===== config.mk =====
export PLATFORM = ihp-sg13g2
export DESIGN_NAME = agu_pipe_flat
export DESIGN_NICKNAME = d
export VERILOG_FILES = /design/src/rtl/agu_pipe_if.sv /design/src/rtl/agu_pipe.sv /design/src/flat_wrapper.sv
export SDC_FILE = /design/constraint.sdc
export NUM_CORES = 1
export LEC_CHECK = 0
export CAP_MARGIN = 20
export CORE_MARGIN = 22
export CORE_UTILIZATION = 60
export CTS_BUF_LIST = sg13g2_buf_4
export DETAILED_ROUTE_END_ITERATION = 16
export DONT_BUFFER_PORTS = 1
export HOLD_SLACK_MARGIN = 0.03
export PLACE_DENSITY = 0.78
export SYNTH_ARGS = -nofsm -noshare
export SYNTH_HDL_FRONTEND = slang
export SYNTH_SLANG_ARGS = --single-unit

===== constraint.sdc =====
create_clock -name clk -period 3.7 [get_ports clk]
set_input_delay 0.185 -clock clk [delete_from_list [all_inputs] [get_ports clk]]
set_output_delay 0.185 -clock clk [all_outputs]
set_load 0.05 [all_outputs]

===== src/rtl/agu_pipe_if.sv =====
// Request/result bundle between issue, the address generation unit and the LSQ.
// out_fault exists only when AGU_BOUND_CHK_EN is defined.
interface agu_pipe_if #(
   parameter int ADDR_W = 16,
   parameter int TAG_W  = 6
);
   logic              flush;
   logic              in_valid;
   logic              in_ready;
   logic [ADDR_W-1:0] addr_op1;
   logic [ADDR_W-1:0] addr_op2;
   logic [TAG_W-1:0]  in_tag;
   logic              in_is_st;
   logic              out_valid;
   logic              out_ready;
   logic [ADDR_W-1:0] addr_out;
   logic [TAG_W-1:0]  out_tag;
   logic              out_is_st;
   logic              out_wrap;
`ifdef AGU_BOUND_CHK_EN
   logic              out_fault;
`endif

   modport master (
      output flush, in_valid, addr_op1, addr_op2, in_tag, in_is_st, out_ready,
      input  in_ready, out_valid, addr_out, out_tag, out_is_st, out_wrap
`ifdef AGU_BOUND_CHK_EN
      , input out_fault
`endif
   );

   modport slave (
      input  flush, in_valid, addr_op1, addr_op2, in_tag, in_is_st, out_ready,
      output in_ready, out_valid, addr_out, out_tag, out_is_st, out_wrap
`ifdef AGU_BOUND_CHK_EN
      , output out_fault
`endif
   );
endinterface


===== src/rtl/agu_pipe.sv =====
// Pipelined base+offset address generator with elastic valid/ready stages and flush.
// Define AGU_BOUND_CHK_EN to add out_fault (wrap or sum above ADDR_LIMIT).
module agu_pipe #(
   parameter int                ADDR_W     = 16,
   parameter int                TAG_W      = 6,
   parameter int                PIPE_DEPTH = 1,
   parameter logic [ADDR_W-1:0] ADDR_LIMIT = {ADDR_W{1'b1}}
) (
   input logic       clk,
   input logic       rst_n,
   agu_pipe_if.slave bus
);

   generate
      if (PIPE_DEPTH < 1 || PIPE_DEPTH > 4) begin : g_bad_depth
         $error("agu_pipe: PIPE_DEPTH must be 1..4");
      end
   endgenerate

   logic [PIPE_DEPTH-1:0] vld;
   logic [PIPE_DEPTH-1:0] rdy;
   logic [ADDR_W-1:0]     addr_q [PIPE_DEPTH];
   logic [TAG_W-1:0]      tag_q  [PIPE_DEPTH];
   logic [PIPE_DEPTH-1:0] st_q;
   logic [PIPE_DEPTH-1:0] wrap_q;
   logic [ADDR_W:0]       sum;
   logic                  accept;
`ifdef AGU_BOUND_CHK_EN
   logic [PIPE_DEPTH-1:0] fault_q;
   logic                  fault_d;
`endif

   assign sum = {1'b0, bus.addr_op1} + {1'b0, bus.addr_op2};

`ifdef AGU_BOUND_CHK_EN
   assign fault_d = sum[ADDR_W] || (sum[ADDR_W-1:0] > ADDR_LIMIT);
`endif

   // A stage is ready if it or any stage downstream of it has a hole, or the sink takes data.
   always_comb begin : ready_chain
      logic acc;
      acc = bus.out_ready;
      rdy = '0;
      for (int k = PIPE_DEPTH - 1; k >= 0; k--) begin
         acc    = acc || !vld[k];
         rdy[k] = acc;
      end
   end

   assign bus.in_ready = rdy[0] && !bus.flush;
   assign accept       = bus.in_valid && bus.in_ready;

   always_ff @(posedge clk) begin
      if (!rst_n) begin
         vld    <= '0;
         st_q   <= '0;
         wrap_q <= '0;
`ifdef AGU_BOUND_CHK_EN
         fault_q <= '0;
`endif
         for (int k = 0; k < PIPE_DEPTH; k++) begin
            addr_q[k] <= '0;
            tag_q[k]  <= '0;
         end
      end else begin
         if (bus.flush)
            vld[0] <= 1'b0;
         else if (rdy[0])
            vld[0] <= bus.in_valid;

         if (accept) begin
            addr_q[0] <= sum[ADDR_W-1:0];
            tag_q[0]  <= bus.in_tag;
            st_q[0]   <= bus.in_is_st;
            wrap_q[0] <= sum[ADDR_W];
`ifdef AGU_BOUND_CHK_EN
            fault_q[0] <= fault_d;
`endif
         end

         for (int k = 1; k < PIPE_DEPTH; k++) begin
            if (bus.flush)
               vld[k] <= 1'b0;
            else if (rdy[k])
               vld[k] <= vld[k-1];

            // Payload moves only on a real transfer so idle stages do not toggle.
            if (!bus.flush && rdy[k] && vld[k-1]) begin
               addr_q[k] <= addr_q[k-1];
               tag_q[k]  <= tag_q[k-1];
               st_q[k]   <= st_q[k-1];
               wrap_q[k] <= wrap_q[k-1];
`ifdef AGU_BOUND_CHK_EN
               fault_q[k] <= fault_q[k-1];
`endif
            end
         end
      end
   end

   assign bus.out_valid = vld[PIPE_DEPTH-1];
   assign bus.addr_out  = addr_q[PIPE_DEPTH-1];
   assign bus.out_tag   = tag_q[PIPE_DEPTH-1];
   assign bus.out_is_st = st_q[PIPE_DEPTH-1];
   assign bus.out_wrap  = wrap_q[PIPE_DEPTH-1];
`ifdef AGU_BOUND_CHK_EN
   assign bus.out_fault = fault_q[PIPE_DEPTH-1];
`endif

endmodule


===== src/flat_wrapper.sv =====
// flat-port wrapper written by rule: the top's interface ports become plain ports
module agu_pipe_flat 
#(
   parameter int                ADDR_W     = 16,
   parameter int                TAG_W      = 6,
   parameter int                PIPE_DEPTH = 1,
   parameter logic [ADDR_W-1:0] ADDR_LIMIT = {ADDR_W{1'b1}}
)
  (clk, rst_n, bus_flush, bus_in_valid, bus_addr_op1, bus_addr_op2, bus_in_tag, bus_in_is_st, bus_out_ready, bus_in_ready, bus_out_valid, bus_addr_out, bus_out_tag, bus_out_is_st, bus_out_wrap);
  agu_pipe_if #(.ADDR_W(ADDR_W), .TAG_W(TAG_W)) bus_i ();
  input logic clk;
  input logic rst_n;
  input wire logic [$bits(bus_i.flush)-1:0] bus_flush;
  input wire logic [$bits(bus_i.in_valid)-1:0] bus_in_valid;
  input wire logic [$bits(bus_i.addr_op1)-1:0] bus_addr_op1;
  input wire logic [$bits(bus_i.addr_op2)-1:0] bus_addr_op2;
  input wire logic [$bits(bus_i.in_tag)-1:0] bus_in_tag;
  input wire logic [$bits(bus_i.in_is_st)-1:0] bus_in_is_st;
  input wire logic [$bits(bus_i.out_ready)-1:0] bus_out_ready;
  output wire logic [$bits(bus_i.in_ready)-1:0] bus_in_ready;
  output wire logic [$bits(bus_i.out_valid)-1:0] bus_out_valid;
  output wire logic [$bits(bus_i.addr_out)-1:0] bus_addr_out;
  output wire logic [$bits(bus_i.out_tag)-1:0] bus_out_tag;
  output wire logic [$bits(bus_i.out_is_st)-1:0] bus_out_is_st;
  output wire logic [$bits(bus_i.out_wrap)-1:0] bus_out_wrap;
  assign bus_i.flush = bus_flush;
  assign bus_i.in_valid = bus_in_valid;
  assign bus_i.addr_op1 = bus_addr_op1;
  assign bus_i.addr_op2 = bus_addr_op2;
  assign bus_i.in_tag = bus_in_tag;
  assign bus_i.in_is_st = bus_in_is_st;
  assign bus_i.out_ready = bus_out_ready;
  assign bus_in_ready = bus_i.in_ready;
  assign bus_out_valid = bus_i.out_valid;
  assign bus_addr_out = bus_i.addr_out;
  assign bus_out_tag = bus_i.out_tag;
  assign bus_out_is_st = bus_i.out_is_st;
  assign bus_out_wrap = bus_i.out_wrap;
  agu_pipe #(.ADDR_W(ADDR_W), .TAG_W(TAG_W), .PIPE_DEPTH(PIPE_DEPTH), .ADDR_LIMIT(ADDR_LIMIT)) u_core (.clk(clk), .rst_n(rst_n), .bus(bus_i));
endmodule

==> metrics.log, run 1 <==
[metrics] Setup WS pre-CTS: 1.89 ns
[metrics] post-synthesis mux area share: 0%
[metrics] # rows: 18
[metrics] sequential cell area fraction in the yosys report: around 39%
[metrics] CTS H-tree lvls: 2
[metrics] number of tapcells: 0
[metrics] number of global-route vias before repair: roughly 1600
[metrics] cell area power density: approximately 180 mW/mm^2
[metrics] number of buffers created by CTS: 5
[metrics] global-route wire length before repair: around 10 mm
[metrics] most frequent cells in the layout: nand2_1 (48), a21oi_1 (34), dfrbpq_1 (25), tiehi (25), xnor2_1 (19)
[metrics] First DRT Iteration DRCs: between 80 and 90
[metrics] xor/xnor cell area share of the yosys netlist: between 10% and 20%
[metrics] worst-skew pair later-pin latency: 0.19 ns
[metrics] die area: about 0.014 mm^2
[metrics] total setup violations reported at the end of the flow: 0
[metrics] number of antenna violations at the first check in global routing: 0
[metrics] setup ws final: 1.87 ns
[metrics] max-slew violations: 0
[metrics] number of different library cells in the post-synthesis netlist: 26
[metrics] critical path endpoint category: flip-flop
[metrics] Port-buffer cells: 0
[metrics] final period utilization: slightly below 50%
[metrics] Resized cells post-CTS: 0
[metrics] via count of the routed design: ~1600
[metrics] Vias/cell: between 6 and 7
[metrics] final net count: a little over 300
[metrics] result of the run: finished, final reports clean
[metrics] chip height: 116 um
[metrics] Wirelength per Cell: 24.5 um
[metrics] combinational family with the most area after synthesis: simple AND/OR/NAND/NOR gates
[metrics] area share of and/or/nand/nor cells after synthesis: a little over a quarter
[metrics] global-route usage over all layers: 6.51%
[metrics] CP startpoint kind: flip-flop
[metrics] max-fanout violation count: 0
[metrics] clock-pin slew reported for the worst setup and hold paths after clock tree synthesis: about 0.05 ns
[metrics] area used by sequential logic in the layout: approximately 0.0012 mm^2
[metrics] combined area of the multi-input logic cells: about 0.0018 mm^2
[metrics] WS Path Type: reg -> reg
[metrics] unrepaired setup endpoints after global routing: no
[metrics] area added between synthesis and finish: 8.63%
[metrics] final core occ: approximately 70%
[metrics] max_cap viols: 0
[metrics] number of setup buffers added after CTS: 0
[metrics] largest voltage drop on the vdd net: 0.000771 V
[metrics] maximum root-to-sink buffer count: 2
[metrics] highest fanout seen on the critical path: 7
[metrics] root cell of the clock tree: buf_4
[metrics] Worst Hold Slack: around 0.05 ns
[metrics] Max Clock Freq: about 550 MHz
[metrics] first-pass iteration count of the detailed router: 4
[metrics] commonest non-fill, non-tap cell in the layout: nand2_1
[metrics] Post-CTS Hold Buffers: 0
[metrics] ANT nets after route: 0
[metrics] pin slew with the least headroom to its limit: 0.511 ns
[metrics] routability cong.: approximately 0.56
[metrics] Clock Sinks: 25
[metrics] Data required, critical path: 3.78 ns
[metrics] Core Box Area: between 0.004 and 0.005 mm^2
[metrics] number of flip-flops and latches in the synthesized netlist: 25
[metrics] post-synthesis instance total: 229
[metrics] sum of routed wire length over all layers: around 6.4 mm
[metrics] Final TNS setup: 0 ns
[metrics] number of endpoints with negative hold slack in the final report: 0
[metrics] mean instance size in the synthesized netlist: 13.7 um^2
[metrics] cell area after synthesis: 0.00313 mm^2
[metrics] worst clock skew on the final layout: roughly 0.0046 ns
[metrics] number of filler cells placed in the layout: approximately 250
[metrics] residual DRC count: 0
[metrics] number of warning messages in the yosys log: 1
[metrics] Leakage Power: about 110 nW
[metrics] path class of the lowest-slack min-delay path: in -> reg
[metrics] io pins: 70
[metrics] pin count of the biggest net entering global routing: 10
[metrics] time the final worst path needs with I/O delays and setup: roughly 1.8 ns
[metrics] endpoint arrival time on the critical path: between 1.5 and 2 ns
[metrics] Chip Width: 116 um
[metrics] Initial Util: 63.9%
[metrics] Detailed Place HPWL: 5.45 mm
[metrics] CTS tree: built
[metrics] share of the synthesized area in compound gates (AO/OA/AOI/OAI): between 10% and 20%
[metrics] ANT cells: 0
[metrics] remaining global-route overflow: 0
[metrics] worst slew margin relative to its limit: between 70% and 80%
[metrics] share of layout cells above drive strength 1: between 2 and 2.5%
## final cells by class
type                       instances  share of cell area (%)
clock buffer                       5                    2.13
inverter                           7                    1.12
tie                               25                    5.33
multi-input combinational        188                    53.0
timing repair buffer               9                    1.92
clock inverter                     3                   0.480
sequential                        25                    36.0
## per-stage QoR
step / std cells / instance area (um^2) / power (mW)
detailed placement: 254 / 3310 / 0.507
global route: 262 / 3400 / 0.635
finish: 262 / 3400 / 0.612
global placement: 254 / 3310 / 0.504
floorplan: 253 / 3310 / 0.491
CTS: 262 / 3400 / 0.614
## logic make-up (layout without fill, tap and decap cells)
family | Yosys count | after routing
other | 1 | 25
xor gates and xnor gates | 28 | 28
and+or+nand+nor | 101 | 101
AOI/OAI and AO/OA | 59 | 59
DFF | 25 | 25
buffers and inverters | 15 | 24
## power breakdown
part	internal, mW	switching (mW)
clock network	0.0524	0.0571
registers	0.386	0.0354
logic	0.0346	0.0460
total	0.473	0.139
## worst max-delay path, stage by stage (launching register included)
cell and delay [ns]:
dfrbpq_1 0.30, nor2b_1 0.13, nor2_1 0.40, and2_1 0.23, buf_1 0.15, buf_1 0.17, nand3_1 0.10, a21o_1 0.13
nand3_1 0.04, and2_1 0.09
## cell usage after synthesis (all sizes together)
| library cell | instances | area [um^2] |
|---|---|---|
| nor2b | 1 | 9.07 |
| nand2b | 1 | 9.07 |
| buf | 8 | 58.1 |
| a21o | 3 | 38.1 |
| nand4 | 1 | 10.9 |
| or3 | 2 | 25.4 |
| and3 | 1 | 12.7 |
| tiehi | 1 | 7.26 |
| a22oi | 2 | 21.7 |
| nor4 | 1 | 10.9 |
| xnor2 | 19 | 276 |
| nand3 | 10 | 90.7 |
| nand3b | 1 | 12.7 |
| inv | 7 | 38.1 |
| nor3 | 7 | 63.5 |
| or2 | 4 | 36.3 |
| and2 | 5 | 45.4 |
| a21oi | 35 | 323 |
| nor2 | 18 | 131 |
| o21ai | 15 | 136 |
| or4 | 1 | 14.5 |
| a221oi | 4 | 58.1 |
| nand2 | 48 | 348 |
| dfrbpq | 25 | 1220 |
| xor2 | 9 | 131 |
## sequential cells by signal (all words and copies together) (netlist names)
signal / flops
u_core.tag_q: 6
u_core.bus.out_wrap: 1
u_core.addr_q: 16
u_core.bus.out_valid: 1
u_core.bus.out_is_st: 1
## per-layer routing
metal   global-route usage (%)  vias to the layer above  wire length, um
Metal5                       0                        -                0
Metal4                       0                        0              130
Metal2                    16.5                      715             3260
Metal1                       -                      837                -
Metal3                    10.3                       30             3030
## final timing paths
kind,startpoint,slack [ns],endpoint,cells after the start
hold / removal,bus_flush,0.05,u_core.bus.out_valid,1
setup / recovery,u_core.bus.out_valid,1.87,u_core.addr_q[0][14],9
setup reg to reg,u_core.bus.out_valid,1.87,u_core.addr_q[0][14],9
hold reg to reg,u_core.tag_q[0][3],0.45,u_core.tag_q[0][3],2
No activity file was read; power rests on OpenSTA's default activity.
==> run 2, diff against run 1 <==
Settings changed: CORE_UTILIZATION 60 to 58, PLACE_DENSITY 0.78 to 0.79.
Clock period 3.7 ns to 1.68 ns, I/O delays scaled along.
==> run 2 against run 1 <==
  * Clock skew about the same
  * Clock power increased by 120%
  * Non-clock buffer count increased by 12
  * Critical path type is now in -> reg
==> metrics.log, run 2 (synthesis results as in run 1) <==
[metrics] result of the run: finished, final reports clean
[metrics] cell seen most often among critical-path stages: o21ai_1
[metrics] commonest non-fill, non-tap cell in the layout: nand2_1
[metrics] Final TNS setup: 0 ns (unchanged)
[metrics] worst slew margin relative to its limit: 89.5% (+9.8 points)
[metrics] first-pass iteration count of the detailed router: 4 (unchanged)
[metrics] area added between synthesis and finish: 14.4%
[metrics] root cell of the clock tree: buf_4
[metrics] io pins: 70 (unchanged)
[metrics] residual DRC count: 0 (unchanged)
[metrics] remaining global-route overflow: 0 (unchanged)
[metrics] global-route wire length before repair: 9.65 mm (-3.7%)
[metrics] number of global-route vias before repair: 1493 (-4.7%)
[metrics] largest voltage drop on the vdd net: 0.00607 V (+690%)
[metrics] number of tapcells: 0 (unchanged)
[metrics] WS Path Type: in -> reg
[metrics] # rows: 19 (+1)
[metrics] unrepaired setup endpoints after global routing: no
[metrics] die area: 0.0138 mm^2 (+2.1%)
[metrics] max_cap viols: 0 (unchanged)
[metrics] worst-skew pair later-pin latency: 0.20 ns (about the same)
[metrics] final period utilization: approximately four fifths
[metrics] number of cells on the worst reg-to-reg path: 7 (-2)
[metrics] max-fanout violation count: 0 (unchanged)
[metrics] critical path endpoint category: flip-flop
[metrics] final net count: 317 (+3.9%)
[metrics] slack of the worst reg-to-reg path: 0.34 ns (-1.53 ns)
[metrics] Total Power Consumption: 1.37 mW (+120%)
[metrics] ANT cells: 0 (unchanged)
[metrics] Cell Count Post-Placement: 256 (+0.79%)
[metrics] Port-buffer cells: 0 (unchanged)
[metrics] Vias/cell: 5.69 (-5.8%)
[metrics] time the final worst path needs with I/O delays and setup: ~1.4 ns
[metrics] Resized cells post-CTS: 0 (unchanged)
[metrics] critical path launch point: bus_addr_op1[0]
[metrics] Max Clock Freq: between 700 and 800 MHz
[metrics] capturing element of the worst setup path: u_core.bus.out_wrap
[metrics] cell area power density: 381 mW/mm^2 (+110%)
[metrics] chip height: 117 um (+1.1%)
[metrics] worst clock skew on the final layout: 0.00441 ns (-0.000170 ns)
[metrics] max-slew violations: 0 (unchanged)
[metrics] total setup violations reported at the end of the flow: 0 (unchanged)
[metrics] First DRT Iteration DRCs: 57 (-30%)
[metrics] highest fanout seen on the critical path: 4 (-3)
[metrics] setup ws final: 0.328 ns (-1.54 ns)
[metrics] maximum root-to-sink buffer count: 2 (unchanged)
[metrics] Critical-path top delay cell: a221oi_1
[metrics] CTS tree: built
[metrics] clock-pin slew reported for the worst setup and hold paths after clock tree synthesis: 0.05 ns (about the same)
[metrics] Chip Width: 117 um (+1.1%)
[metrics] area of all placed cells without fillers: 0.00358 mm^2 (+5.3%)
[metrics] CTS H-tree lvls: 2 (unchanged)
[metrics] via count of the routed design: 1559 (-1.5%)
[metrics] Setup WS pre-CTS: 0.132 ns (-1.75 ns)
[metrics] number of standard cells in the final layout excluding fillers: 274 (+4.6%)
[metrics] routability cong.: 0.560 (-0.71%)
[metrics] path class of the lowest-slack min-delay path: in -> reg
[metrics] Wirelength per Cell: 22.9 um (-6.6%)
[metrics] number of filler cells placed in the layout: 290 (+15%)
[metrics] endpoint arrival time on the critical path: 1.43 ns (-0.49 ns)
[metrics] pin count of the biggest net entering global routing: 9 (-1)
[metrics] crit-path cells: nand3_1, a221oi_1, o21ai_1, a221oi_1, or4_1, o21ai_1, o21ai_1, nand3_1, a21oi_1
[metrics] combined area of the multi-input logic cells: 0.00180 mm^2 (unchanged)
[metrics] sum of routed wire length over all layers: 6.27 mm (-2.3%)
[metrics] Clock Sinks: 25 (unchanged)
[metrics] critical path's largest stage delay: 0.26 ns (-0.14 ns)
[metrics] Crit Reg-Reg Startpoint: u_core.bus.out_valid
[metrics] global-route usage over all layers: 6.37% (-0.14 points)
[metrics] Initial Util: 59.8% (-4.2 points)
[metrics] Leakage Power: 114 nW (+8.2%)
[metrics] register name with the most flops: u_core.addr_q
[metrics] largest registers: u_core.addr_q: 16 flops, u_core.tag_q: 6 flops
[metrics] number of buffers created by CTS: 5 (unchanged)
[metrics] ANT nets after route: 0 (unchanged)
[metrics] cell area after placement: 0.00333 mm^2 (+0.55%)
[metrics] share of layout cells above drive strength 1: 2.92% (+0.63 points)
[metrics] CP startpoint kind: input port
[metrics] pin slew with the least headroom to its limit: 0.264 ns (-0.247 ns)
[metrics] number of endpoints with negative hold slack in the final report: 0 (unchanged)
[metrics] number of flip-flops under the largest register name: 16 (unchanged)
[metrics] capture instance of the worst register-to-register path: u_core.addr_q[0][7]
[metrics] final core occ: 68.4% (-1.1 points)
[metrics] logic depth of the worst setup path including buffers: 9 (unchanged)
[metrics] crit-path leading delay family: compound AO/OA/AOI/OAI gates
[metrics] most frequent cells in the layout: nand2_1 (48), a21oi_1 (34), dfrbpq_1 (25), tiehi (25), xnor2_1 (19)
[metrics] Buf/Inv on CP: 0 (-2)
[metrics] Detailed Place HPWL: 5.28 mm (-3.1%)
[metrics] Core Box Area: 0.00524 mm^2 (+7.0%)
[metrics] Data required, critical path: 1.76 ns (-2.02 ns)
[metrics] Worst Hold Slack: 0.0473 ns (-0.00241 ns)
[metrics] number of antenna violations at the first check in global routing: 0 (unchanged)
[metrics] area used by sequential logic in the layout: 0.00122 mm^2 (unchanged)
==> run 2: cell types whose count changed in the layout (fill, tap and decap cells not counted), sizes merged <==
cell / before / now
dlygate4sd3: 0 / 10
buf: 14 / 16
==> run 2: routing by layer <==
layer	GRT usage [%]	wire length (um)
Metal2	16.4	3320
Metal4	0	63
Metal3	9.90	2890
Metal5	0	0
==> run 2: what timing repair did <==
| action | CTS | global route |
|---|---|---|
| hold buffers | 10 | 0 |
| endpoints found under the hold margin | 14 | 0 |
| setup buffers | 0 | 0 |
==> run 2: power by group <==
part           internal, mW  switching (mW)
sequential            0.851          0.0772
combinational        0.0898           0.101
clock                 0.115           0.132
total                  1.06           0.310
==> run 2: layout make-up <==
cell class	count	area share (%)
Clock buffer	5	2.03
Multi-Input combinational cell	188	50.3
Clock inverter	3	0.456
Timing Repair Buffer	21	6.89
Sequential cell	25	34.2
Tie cell	25	5.06
Inverter	7	1.06
==> run 2: how the worst min path moves through the flow <==
stage	to	cells past startpoint	start
final	u_core.bus.out_wrap	2	bus_addr_op2[15]
after global routing	u_core.bus.out_wrap	2	bus_addr_op2[15]
after CTS	u_core.bus.out_wrap	2	bus_addr_op2[15]
after detailed placement	u_core.bus.out_valid	1	bus_flush
after global placement	u_core.bus.out_valid	1	bus_flush
after floorplan	u_core.bus.out_valid	1	bus_flush
==> run 2: worst reg2reg max path: cells and delay by family, from the launching register on <==
family        cells  stage delay (ns)
flops             1             0.29
buf+inv           1             0.17
simple gates      6             0.77
==> run 3, diff against run 2 <==
Clock period 1.68 ns to 1.14 ns, I/O delays scaled along.
==> run 3 against run 2 <==
  * The flow now finishes with violations (setup timing)
  * Die area is the same
  * Cell area grew 8.7%
  * Sequential power grew 47%
  * Global-route usage grew 0.39 points
  * Utilization grew 5.9 points
  * Sequential cell count is the same
  * Register-to-register slack lost 0.28 ns
  * Hold slack lost 0.0080 ns
  * Total power grew 51%
==> metrics.log, run 3 (synthesis results as in run 1) <==
[metrics] result of the run: complete, but fails checks
[metrics] violated checks: setup timing
[metrics] remaining global-route overflow: 0 (unchanged)
[metrics] via count of the routed design: 1692 (+8.5%)
[metrics] # rows: 19 (unchanged)
[metrics] setup ws final: -0.0517 ns (-0.380 ns)
[metrics] number of endpoints with negative hold slack in the final report: 0 (unchanged)
[metrics] max-slew violations: 0 (unchanged)
[metrics] routability cong.: 0.561 (+0.25%)
[metrics] pin count of the biggest net entering global routing: 9 (unchanged)
[metrics] Leakage Power: 102 nW (-11%)
[metrics] CTS H-tree lvls: 2 (unchanged)
[metrics] Clock Sinks: 25 (unchanged)
[metrics] Chip Width: 117 um (unchanged)
[metrics] sum of routed wire length over all layers: 6.78 mm (+8.2%)
[metrics] DR WL Metal3: 3.00 mm (+4.0%)
[metrics] clock-pin slew reported for the worst setup and hold paths after clock tree synthesis: 0.05 ns (about the same)
[metrics] largest voltage drop on the vdd net: 0.0113 V (+87%)
[metrics] CTS tree: built
[metrics] pin slew with the least headroom to its limit: 0.253 ns (-0.0113 ns)
[metrics] Vias/cell: 5.51 (-3.1%)
[metrics] Setup WS pre-CTS: -0.311 ns (-0.443 ns)
[metrics] slack of the worst reg-to-reg path: 0.06 ns (-0.28 ns)
[metrics] highest fanout seen on the critical path: 4 (unchanged)
[metrics] Worst Hold Slack: 0.0393 ns (-0.00800 ns)
[metrics] largest registers: u_core.addr_q: 16 flops, u_core.tag_q: 6 flops
[metrics] Total Power Consumption: 2.06 mW (+51%)
[metrics] most frequent cells in the layout: nand2_1 (47), buf_1 (36), a21oi_1 (30)
[metrics] ANT cells: 0 (unchanged)
[metrics] residual DRC count: 0 (unchanged)
[metrics] Final TNS setup: -0.138 ns (-0.138 ns)
[metrics] global-route wire length before repair: 10.4 mm (+7.8%)
[metrics] length of routed wiring on Metal2: 3.60 mm (+8.5%)
[metrics] ANT nets after route: 0 (unchanged)
[metrics] wire length on Metal4: 182 um (+190%)
[metrics] worst slew margin relative to its limit: 89.9% (+0.45 points)
[metrics] time the final worst path needs with I/O delays and setup: approximately 1.2 ns
[metrics] CP startpoint kind: input port
[metrics] area of all placed cells without fillers: 0.00389 mm^2 (+8.7%)
[metrics] first-pass iteration count of the detailed router: 4 (unchanged)
[metrics] Wirelength per Cell: 22.1 um (-3.4%)
[metrics] share of layout cells above drive strength 1: 7.17% (+4.2 points)
[metrics] cell area after placement: 0.00352 mm^2 (+5.7%)
[metrics] root cell of the clock tree: buf_4
[metrics] cell area power density: 530 mW/mm^2 (+39%)
[metrics] WS Path Type: in -> reg
[metrics] max_cap viols: 0 (unchanged)
[metrics] chip height: 117 um (unchanged)
[metrics] Port-buffer cells: 0 (unchanged)
[metrics] max-fanout violation count: 0 (unchanged)
[metrics] commonest non-fill, non-tap cell in the layout: nand2_1
[metrics] number of global-route vias before repair: 1681 (+13%)
[metrics] area added between synthesis and finish: 24.3%
[metrics] final net count: 350 (+10%)
[metrics] worst-skew pair later-pin latency: 0.19 ns (about the same)
[metrics] Data required, critical path: 1.22 ns (-0.54 ns)
[metrics] number of flip-flops under the largest register name: 16 (unchanged)
[metrics] endpoint arrival time on the critical path: 1.27 ns (-0.16 ns)
[metrics] unrepaired setup endpoints after global routing: yes
[metrics] number of buffers created by CTS: 5 (unchanged)
[metrics] Max Clock Freq: around 840 MHz
[metrics] Core Box Area: 0.00524 mm^2 (unchanged)
[metrics] path class of the lowest-slack min-delay path: in -> reg
[metrics] global-route usage over all layers: 6.76% (+0.39 points)
[metrics] number of antenna violations at the first check in global routing: 0 (unchanged)
[metrics] io pins: 70 (unchanged)
[metrics] maximum root-to-sink buffer count: 2 (unchanged)
[metrics] register name with the most flops: u_core.addr_q
[metrics] final period utilization: 105%
[metrics] worst clock skew on the final layout: 0.00367 ns (-0.000739 ns)
[metrics] First DRT Iteration DRCs: 68 (+19%)
[metrics] critical path endpoint category: flip-flop
[metrics] number of tapcells: 0 (unchanged)
[metrics] Initial Util: 59.8% (unchanged)
[metrics] Detailed Place HPWL: 5.37 mm (+1.8%)
[metrics] total setup violations reported at the end of the flow: 5 (+5)
[metrics] die area: 0.0138 mm^2 (unchanged)
run 3: metal layers:
metal   part of all wire [%]  global-route usage, %  vias to the layer above
Metal5                     0                      0                        -
Metal4                   2.7                 0.0692                        0
Metal3                    44                   10.8                       41
Metal2                    53                   16.9                      724
Metal1                     -                      -                      927
run 3: where the power goes:
part / switching, mW / internal, mW
clock: 0.190 / 0.170
sequential: 0.106 / 1.25
combinational: 0.175 / 0.168
run 3: layout make-up:
| cell class | count | area (um^2) |
|---|---|---|
| inverter | 7 | 38.1 |
| clock buffer | 5 | 72.6 |
| fill | 259 | 1350 |
| tie | 25 | 181 |
| timing repair buffer | 54 | 512 |
| multi-input combinational | 188 | 1850 |
| sequential | 25 | 1230 |
| clock inverter | 3 | 16.3 |
run 3: what timing repair did:
action | CTS | global route
setup endpoints to repair | 5 | 14
setup buffers | 2 | 6
hold buffers | 12 | 0
hold endpoints to repair | 14 | 0
resized for setup | 0 | 7
pin swaps | 6 | 11
run 3: worst paths after layout:
kind / end / depth (start not counted) / startpoint
worst max register to register: u_core.addr_q[0][15] / 7 / u_core.bus.out_valid
worst min-delay path: u_core.addr_q[0][0] / 3 / bus_addr_op1[0]
worst max-delay path: u_core.addr_q[0][15] / 10 / bus_addr_op1[0]
worst min register to register: u_core.addr_q[0][14] / 3 / u_core.addr_q[0][14]
run 3: critical path, cell delays in order:
cell and delay (ns):
a21oi_2 0.07, a221oi_1 0.10, o21ai_1 0.20, a221oi_1 0.12
or4_1 0.25, o21ai_1 0.09, buf_2 0.10, o21ai_1 0.09
a21oi_1 0.11, nand3b_1 0.08
run 3: per-stage QoR:
stage | cells | util, %
after floorplan | 253 | -
after global placement | 279 | 67.2
after detailed placement | 279 | 67.2
after CTS | 301 | 72.9
after global routing | 307 | 74.3
final | 307 | 74.3
